$ cat src/rtl/booth_pkg.sv
// Shared types and constants for the round-robin Booth multiplier scheduler.
package booth_pkg;

    typedef enum logic [1:0] {
        IDLE,
        RUN,
        DONE
    } state_t;

    // Booth decode of {Q[0], Qm1}
    localparam logic [1:0] BOOTH_NOP0 = 2'b00;
    localparam logic [1:0] BOOTH_ADD  = 2'b01;
    localparam logic [1:0] BOOTH_SUB  = 2'b10;
    localparam logic [1:0] BOOTH_NOP1 = 2'b11;

    localparam int DEF_WIDTH   = 4;
    localparam int DEF_NUM_REQ = 4;

endpackage

$ cat src/rtl/booth_step_core.sv
// Iterative radix-2 Booth datapath: one add/sub-and-shift per cycle after load.
// product shows the post-step value, so it is valid on the cycle done is high.
module booth_step_core
    import booth_pkg::*;
#(
    parameter int WIDTH = DEF_WIDTH
) (
    input  logic                 Clk,
    input  logic                 Rst,
    input  logic                 load,
    input  logic [WIDTH-1:0]     A,
    input  logic [WIDTH-1:0]     B,
    output logic                 done,
    output logic [2*WIDTH-1:0]   product
);

    localparam int CNT_W = $clog2(WIDTH + 1);

    // acc carries one guard bit so -M of the most-negative operand fits
    logic [WIDTH:0]     m;
    logic [WIDTH:0]     acc;
    logic [WIDTH:0]     sum;
    logic [WIDTH:0]     acc_nx;
    logic [WIDTH-1:0]   q;
    logic [WIDTH-1:0]   q_nx;
    logic               qm1;
    logic [CNT_W-1:0]   count;

    always_comb begin
        sum = acc;
        case ({q[0], qm1})
            BOOTH_ADD: sum = acc + m;
            BOOTH_SUB: sum = acc - m;
            default:   sum = acc;
        endcase
        acc_nx = {sum[WIDTH], sum[WIDTH:1]};
        q_nx   = {sum[0], q[WIDTH-1:1]};
    end

    assign done    = (count == CNT_W'(1));
    assign product = {acc_nx[WIDTH-1:0], q_nx};

    always_ff @(posedge Clk or posedge Rst) begin
        if (Rst) begin
            m     <= '0;
            acc   <= '0;
            q     <= '0;
            qm1   <= 1'b0;
            count <= '0;
        end else if (load) begin
            m     <= {A[WIDTH-1], A};
            acc   <= '0;
            q     <= B;
            qm1   <= 1'b0;
            count <= CNT_W'(WIDTH);
        end else if (count != '0) begin
            acc   <= acc_nx;
            q     <= q_nx;
            qm1   <= q[0];
            count <= count - CNT_W'(1);
        end
    end

endmodule

$ cat src/rtl/booth_mul_scheduler.sv
// Round-robin front end for one shared Booth multiplier: arbitrates in IDLE,
// steps the core in RUN, and holds the tagged product in DONE until accepted.
module booth_mul_scheduler
    import booth_pkg::*;
#(
    parameter int NUM_REQ = DEF_NUM_REQ,
    parameter int WIDTH   = DEF_WIDTH,
    parameter int ID_W    = $clog2(NUM_REQ)
) (
    input  logic                       Clk,
    input  logic                       Rst,
    input  logic [NUM_REQ-1:0]         Req,
    input  logic [NUM_REQ*WIDTH-1:0]   Multiplicand_flat,
    input  logic [NUM_REQ*WIDTH-1:0]   Multiplier_flat,
    output logic [NUM_REQ-1:0]         Gnt,
    output logic                       Busy,
    output logic                       Resp_valid,
    input  logic                       Resp_ready,
    output logic [ID_W-1:0]            Resp_id,
    output logic [2*WIDTH-1:0]         Result
);

    state_t             state;
    logic [ID_W-1:0]    ptr;
    logic [ID_W-1:0]    cur_id;
    logic [ID_W-1:0]    win_id;
    logic               win_vld;
    logic               load;
    logic [WIDTH-1:0]   win_a;
    logic [WIDTH-1:0]   win_b;
    logic               core_done;
    logic [2*WIDTH-1:0] core_prod;

    // first set request at or above ptr, wrapping past NUM_REQ-1
    always_comb begin
        int idx;
        win_vld = 1'b0;
        win_id  = '0;
        idx     = 0;
        for (int k = 0; k < NUM_REQ; k++) begin
            idx = int'(ptr) + k;
            if (idx >= NUM_REQ)
                idx = idx - NUM_REQ;
            if (!win_vld && Req[idx]) begin
                win_vld = 1'b1;
                win_id  = ID_W'(idx);
            end
        end
    end

    assign win_a = Multiplicand_flat[int'(win_id)*WIDTH +: WIDTH];
    assign win_b = Multiplier_flat[int'(win_id)*WIDTH +: WIDTH];
    assign load  = (state == IDLE) && win_vld;

    booth_step_core #(.WIDTH(WIDTH)) u_core (
        .Clk     (Clk),
        .Rst     (Rst),
        .load    (load),
        .A       (win_a),
        .B       (win_b),
        .done    (core_done),
        .product (core_prod)
    );

    always_ff @(posedge Clk or posedge Rst) begin
        if (Rst) begin
            state      <= IDLE;
            ptr        <= '0;
            cur_id     <= '0;
            Gnt        <= '0;
            Busy       <= 1'b0;
            Resp_valid <= 1'b0;
            Resp_id    <= '0;
            Result     <= '0;
        end else begin
            Gnt <= '0;
            case (state)
                IDLE: begin
                    if (win_vld) begin
                        Gnt    <= NUM_REQ'(1) << win_id;
                        Busy   <= 1'b1;
                        cur_id <= win_id;
                        ptr    <= (win_id == ID_W'(NUM_REQ - 1)) ? '0 : win_id + ID_W'(1);
                        state  <= RUN;
                    end
                end
                RUN: begin
                    if (core_done) begin
                        Result     <= core_prod;
                        Resp_id    <= cur_id;
                        Resp_valid <= 1'b1;
                        state      <= DONE;
                    end
                end
                DONE: begin
                    if (Resp_ready) begin
                        Resp_valid <= 1'b0;
                        Busy       <= 1'b0;
                        state      <= IDLE;
                    end
                end
                default: state <= IDLE;
            endcase
        end
    end

endmodule
$ cat config.mk
export PLATFORM = ihp-sg13g2
export DESIGN_NAME = booth_mul_scheduler
export DESIGN_NICKNAME = d
export VERILOG_FILES = /design/src/rtl/booth_pkg.sv /design/src/rtl/booth_step_core.sv /design/src/rtl/booth_mul_scheduler.sv
export SDC_FILE = /design/constraint.sdc
export NUM_CORES = 1
export LEC_CHECK = 0
export BUFFER_PORTS_ARGS = -buffer_cell sg13g2_buf_2
export CELL_PAD_IN_SITES_DETAIL_PLACEMENT = 0
export CELL_PAD_IN_SITES_GLOBAL_PLACEMENT = 1
export CORE_MARGIN = 18
export CORE_UTILIZATION = 43
export CTS_BUF_LIST = sg13g2_buf_16
export CTS_CLUSTER_SIZE = 8
export DETAILED_ROUTE_END_ITERATION = 16
export PLACE_DENSITY_LB_ADDON = 0.1
export SLEW_MARGIN = 20
export SYNTH_ARGS = -nofsm -noshare
export SYNTH_HDL_FRONTEND = slang
export SYNTH_SLANG_ARGS = --single-unit
$ cat constraint.sdc
create_clock -name Clk -period 1.4 [get_ports Clk]
set_input_delay 0.14 -clock Clk [delete_from_list [all_inputs] [get_ports Clk]]
set_output_delay 0.14 -clock Clk [all_outputs]
set_load 0.01 [all_outputs]
==> results of run 1 <==
[through the flow]
| stage | hold WS (ns) | utilization | setup slack [ns] | power, mW |
|---|---|---|---|---|
| CTS | 0.1372 | 0.5500 | 0.1236 | 5.716 |
| global placement | 0.2728 | 0.5038 | 0.1466 | 4.393 |
| finish | 0.1405 | 0.5500 | 0.1266 | 5.671 |
| detailed placement | 0.2747 | 0.5038 | 0.1299 | 4.406 |
| floorplan | 0.2214 | - | 0.2431 | 3.890 |
| global route | 0.1472 | 0.5500 | 0.005641 | 6.027 |
[cells by family after synthesis]
family / after synthesis / share of synthesized area
AOI/OAI and AO/OA: 66 / 0.1653
xor gates and xnor gates: 6 / 0.02174
buffers and inverters: 21 / 0.04710
DFF: 38 / 0.4647
muxes: 18 / 0.1064
and+or+nand+nor: 89 / 0.1948
[power by group through the flow]
stage | sequential (mW) | clock [mW] | combinational, mW
5_1_grt | 2.44 | 1.35 | 2.24
6_report | 2.38 | 1.29 | 2.00
4_1_cts | 2.39 | 1.31 | 2.02
2_1_floorplan | 2.35 | 0 | 1.54
3_3_place_gp | 2.40 | 0 | 1.99
3_5_place_dp | 2.40 | 0 | 2.01
[worst max-delay path by stage]
stage / startpoint / end / cells past startpoint
final: u_core.q[0] / u_core.acc[1] / 7
after global routing: u_core.m[0] / Result[6] / 8
after CTS: u_core.q[0] / u_core.acc[1] / 7
after detailed placement: u_core.q[0] / Result[6] / 7
after global placement: u_core.qm1 / Result[6] / 7
after floorplan: ptr[0] / u_core.q[1] / 8
[final cells by class]
| cell class | count | area [um2] | area share |
|---|---|---|---|
| repair buffers | 78 | 691.3 | 0.1385 |
| flip-flops and latches | 38 | 1862 | 0.3731 |
| inverters | 11 | 61.69 | 0.01236 |
| clock inverters | 2 | 10.89 | 0.002182 |
| multi-input cells | 179 | 1956 | 0.3920 |
| clock buffers | 9 | 408.2 | 0.08182 |
[layer usage]
layer,global-route usage,routed length [um],part of all wire
Metal5,0,0,0
Metal4,0,56,0.0073
Metal3,0.1038,3597,0.47
Metal2,0.1523,3992,0.52
[flip-flops by register name, summed over array words and instances (netlist names)]
signal and cells:
Gnt 4, u_core.q 4, u_core.count 3, cur_id 2
Result 8, state 2, Resp_id 2, Busy 1
u_core.qm1 1, u_core.acc 4, u_core.m 4, ptr 2
Resp_valid 1
[cells in the mapped netlist]
master	n	share of area
nor3_1	5	0.011
nand2b_1	4	0.0091
mux2_1	13	0.059
nand4_1	2	0.0054
xor2_1	2	0.0072
a21oi_2	1	0.0036
nand2_1	31	0.056
inv_1	10	0.014
a22oi_1	4	0.011
nor2b_2	3	0.0095
o21ai_1	35	0.079
or3_1	2	0.0063
nor4_1	1	0.0027
buf_1	5	0.0091
xnor2_1	4	0.014
and2_1	8	0.018
a21oi_1	15	0.034
nor2b_1	8	0.018
dfrbpq_1	38	0.46
a21o_1	5	0.016
mux4_1	5	0.048
a221oi_1	6	0.022
and3_1	2	0.0063
or3_2	1	0.0036
nand2b_2	1	0.0036
or2_2	1	0.0027
buf_8	2	0.012
inv_2	1	0.0018
nor3_2	1	0.0041
or2_1	3	0.0068
or4_1	1	0.0036
buf_4	3	0.011
nor2_1	15	0.027
==> metrics, run 1 <==
die area=0.01756 mm2; final cell count without fillers=317; Via density=6.032; CTS tree=done; Slew headroom=0.8644; Yosys cell types=33; Post-DP Area=0.004570 mm2; placed cells=306; status=complete, no violations; Post-Route WL=7645 um; final hold vios=0; Leakage=288.7 nW; # rows=25; Clock Latency Late Sink=0.16 ns; postcts setup bufs=0; layout cell share with drive strength beyond 1=0.2397; mapped cell area=0.004006 mm2; reg2reg setup slack=0.13 ns; Pre-antenna DRT Iters=4; commonest non-fill, non-tap cell in the layout=buf_2; Final Slew Violations=0; Area Growth Syn to Fin=24.55%; initial core utilization=0.4416; CTS resizes=0; IO Port Bufs=54; HPWL Detailed=6221 um; worst vdd ir=4.486 mV; CTS Hold Bufs=0; num ports=55; cell area power density=1136 mW/mm2; max-fanout violation count=0; clock transition at the registers of the reported paths=0.02 ns; Crit. End Element=flip-flop; fill count=508; first-pass GRT wire length=12150 um; antenna diode count=0; Hold Crit Start=Resp_ready; final net count=356; worst path cell trace=nor2b_2, or2_2, xor2_1, or3_1, a21oi_1, xnor2_1, a21oi_1; vias in the first global route=1994; Die Height=132.5 um; Worst R2R Path Depth=7; DRT iter0 DRCs=127; initial antenna violation count=0; Worst Path Buf+Inv=0; fin area=0.004990 mm2; Worst Hold Endpoint=state[1]; DRT antenna net count=0; r2r endpoint=u_core.acc[1]; slowest CP cell=dfrbpq_1; CP required=1.43 ns; tap cells=0; GP Congestion=0.5675; crit path kind=flip-flop to flip-flop; worst path arrival time=1.30 ns; share of power burned in registers=0.420; vias post-DR=1912; Synth Instances=238; combinational power share=0.352; RSZ-0062 raised after global routing=false; Crit Reg-Reg Startpoint=u_core.q[0]; WL/cell=24.12 um; CP max FO=8; cell mode on critical path=a21oi_1; register area share after synthesis=0.4647; CP peak stage delay=0.23 ns; Residual DRC=0; die width=132.5 um; Cell Int Power=4.042 mW; Clock H-tree levels=3; most frequent cells in the layout=buf_2, dfrbpq_1, o21ai_1, nand2_1, buf_1; crit start category=flip-flop; Tot GR Track Use=0.06254; Max Cap Viol=0; total net switching power=1.628 mW; clk sinks=38; TNS Setup=0 ns; core footprint=0.009072 mm2; clk buf depth=2; Synth Warn #=1; Syn Nets=277; post-synthesis register bit count=38; fmax=785.3 MHz; final setup skew=0.002710 ns; Top Family by Delay on Critical Path=simple AND/OR/NAND/NOR gates; worst hold path cell count=2; Final period util=0.9096; Syn Area/Cell=16.83 um2; GRT overflow=0; largest net degree at the start of global routing=9; Tightest Hold Check Type=primary input to flip-flop; clock network power share=0.228; endpoints failing setup=0; Sw Ratio=0.2871; Worst Max-Slew Pin Slew=0.3400 ns; CTS buffer count=9; root buffer cell=buf_16; fin crit period=1.273 ns
(Power assumes the default switching activity.)
==> run 2, diff against run 1 <==
--- a/config.mk
+++ b/config.mk
@@ -13,7 +13,7 @@
 export CTS_BUF_LIST = sg13g2_buf_16
 export CTS_CLUSTER_SIZE = 8
 export DETAILED_ROUTE_END_ITERATION = 16
-export PLACE_DENSITY_LB_ADDON = 0.1
+export PLACE_DENSITY = 0.93
 export SLEW_MARGIN = 20
 export SYNTH_ARGS = -nofsm -noshare
 export SYNTH_HDL_FRONTEND = slang
==> run 2 against run 1 <==
Against the previous run: final area fell by 0.55%; global-route usage fell by 0.13 points; critical path depth did not move; power fell by 0.50%; clock skew barely moved; sequential power barely moved; sequential cell count did not move; first-iteration DRC count fell by 31%; die area did not move; non-clock buffer count fell by 4; cell count fell by 1.3%; count of clock-buffer cells in the layout did not move; highest routed layer unchanged; largest cell class unchanged.
==> metrics, run 2 (same netlist as run 1, synthesis figures left out) <==
status=complete, no violations; Worst Max-Slew Pin Slew=0.3230 ns (-0.01700 ns); Crit Reg-Reg Startpoint=u_core.q[0]; Final period util=0.9040 (-0.005559); Clock Latency Late Sink=0.16 ns (about the same); Worst Hold Endpoint=state[1]; final net count=352 (-1.1%); layout cell share with drive strength beyond 1=0.2460 (+0.006259); Crit. End Element=flip-flop; most frequent cells in the layout=buf_2, dfrbpq_1, o21ai_1, nand2_1; worst hold path cell count=2 (unchanged); CP peak stage delay=0.23 ns (about the same); Slew headroom=0.8712 (+0.006780); Final Slew Violations=0 (unchanged); fin crit period=1.266 ns (-0.007783 ns); die width=132.5 um (unchanged); max-fanout violation count=0 (unchanged); WL Metal3=3428 um (-4.7%); RSZ-0062 raised after global routing=false; root buffer cell=buf_16; vias in the first global route=1977 (-0.85%); max FFs per register=8 (unchanged); DRT iter0 DRCs=87 (-31%); Area Growth Syn to Fin=23.87%; # rows=25 (unchanged); routed wl Metal4=78 um (+39%); GRT overflow=0 (unchanged); antenna diode count=0 (unchanged); largest net degree at the start of global routing=9 (unchanged); Setup WS post-layout=0.1344 ns (+0.007783 ns); Top Family by Delay on Critical Path=simple AND/OR/NAND/NOR gates; IO Port Bufs=54 (unchanged); num ports=55 (unchanged); Clock H-tree levels=3 (unchanged); initial core utilization=0.4416 (unchanged); top layer in use=Metal4; Leakage=289.5 nW (+0.27%); endpoints failing setup=0 (unchanged); DRT antenna net count=0 (unchanged); final cell count without fillers=313 (-1.3%); fmax=790.1 MHz (+0.61%); final setup skew=0.003163 ns (+0.0004523 ns); Via density=5.987 (-0.73%); worst slack, placed=0.1393 ns (+0.009409 ns); Residual DRC=0 (unchanged); die area=0.01756 mm2 (unchanged); GP Congestion=0.5795 (+2.1%); Metal2 WL=3890 um (-2.6%); Worst R2R Path Depth=7 (unchanged); CP required=1.43 ns (about the same); placed cells=302 (-1.3%); initial antenna violation count=0 (unchanged); Tightest Hold Check Type=primary input to flip-flop; CTS buffer count=9 (unchanged); CP max FO=8 (unchanged); final hold vios=0 (unchanged); worst path arrival time=1.30 ns (about the same); CTS Hold Bufs=0 (unchanged); Pre-antenna DRT Iters=4 (unchanged); clock transition at the registers of the reported paths=0.02 ns (about the same); CTS resizes=0 (unchanged); vias post-DR=1874 (-2.0%); CTS tree=done; HPWL Detailed=5951 um (-4.3%); Die Height=132.5 um (unchanged); tap cells=0 (unchanged); Most flops, register=Result; commonest non-fill, non-tap cell in the layout=buf_2; worst vdd ir=10.76 mV (+140%); reg2reg setup slack=0.13 ns (about the same); Post-Route WL=7397 um (-3.2%); Tot GR Track Use=0.06126 (-0.001279); TNS Setup=0 ns (unchanged); r2r endpoint=Result[6]; Hold Crit Start=Resp_ready; Worst Path Buf+Inv=0 (unchanged); fill count=507 (-0.20%); slowest CP cell=dfrbpq_1; first-pass GRT wire length=11870 um (-2.3%); clk sinks=38 (unchanged); postcts setup bufs=0 (unchanged); worst path cell trace=nor2b_2, or2_2, a21o_1, or4_1, nand4_1, xnor2_1, o21ai_1; crit start category=flip-flop; cell area power density=1137 mW/mm2 (about the same); clk buf depth=2 (unchanged); Max Cap Viol=0 (unchanged); Total Power=5.642 mW (-0.50%); crit path kind=flip-flop to flip-flop; WL/cell=23.63 um (-2.0%); core footprint=0.009072 mm2 (unchanged)
==> run 2: changes by cell type in the layout (fill, tap and decap cells not counted) <==
cell / before / now
buf_1: 20 / 15
buf_2: 56 / 57
==> run 2: final cells by class <==
type / count / area (um2) / area share
clock inverters: 2 / 10.89 / 0.002194
repair buffers: 74 / 664.1 / 0.1338
flip-flops and latches: 38 / 1862 / 0.3751
inverters: 11 / 61.69 / 0.01243
clock buffers: 9 / 408.2 / 0.08227
multi-input cells: 179 / 1956 / 0.3941
==> run 2: where the power goes <==
group          internal, mW  total, mW  switching (mW)
combinational         0.980       1.97           0.989
sequential             2.12       2.39           0.263
clock                 0.936       1.29           0.352
==> run 2: worst max-delay path by stage <==
stage	from	end	slack (ns)	cells after the start
floorplan	ptr[0]	u_core.q[1]	0.24	8
global placement	u_core.qm1	Result[6]	0.16	7
detailed placement	u_core.q[0]	Result[6]	0.14	7
CTS	u_core.q[0]	Result[6]	0.14	7
global route	u_core.qm1	Result[6]	0.03	7
finish	u_core.q[0]	Result[6]	0.13	7
==> run 2: metal layers <==
| metal | global-route usage | vias up |
|---|---|---|
| Metal5 | 0 | - |
| Metal4 | 0 | 0 |
| Metal2 | 0.1488 | 829 |
| Metal1 | - | 1025 |
| Metal3 | 0.1019 | 20 |
==> run 2: worst reg2reg max path, stage by stage, from the launching register on <==
cell	delay [ns]
dfrbpq_1	0.23
nor2b_2	0.21
or2_2	0.16
a21o_1	0.12
or4_1	0.08
nand4_1	0.12
xnor2_1	0.13
o21ai_1	0.09
==> run 2: per-stage QoR <==
stage	util	area [um2]	hold slack (ns)
global route	0.5470	4962	0.1582
global placement	0.5008	4543	0.2727
finish	0.5470	4962	0.1421
CTS	0.5470	4962	0.1345
detailed placement	0.5008	4543	0.2753
floorplan	-	4006	0.2214
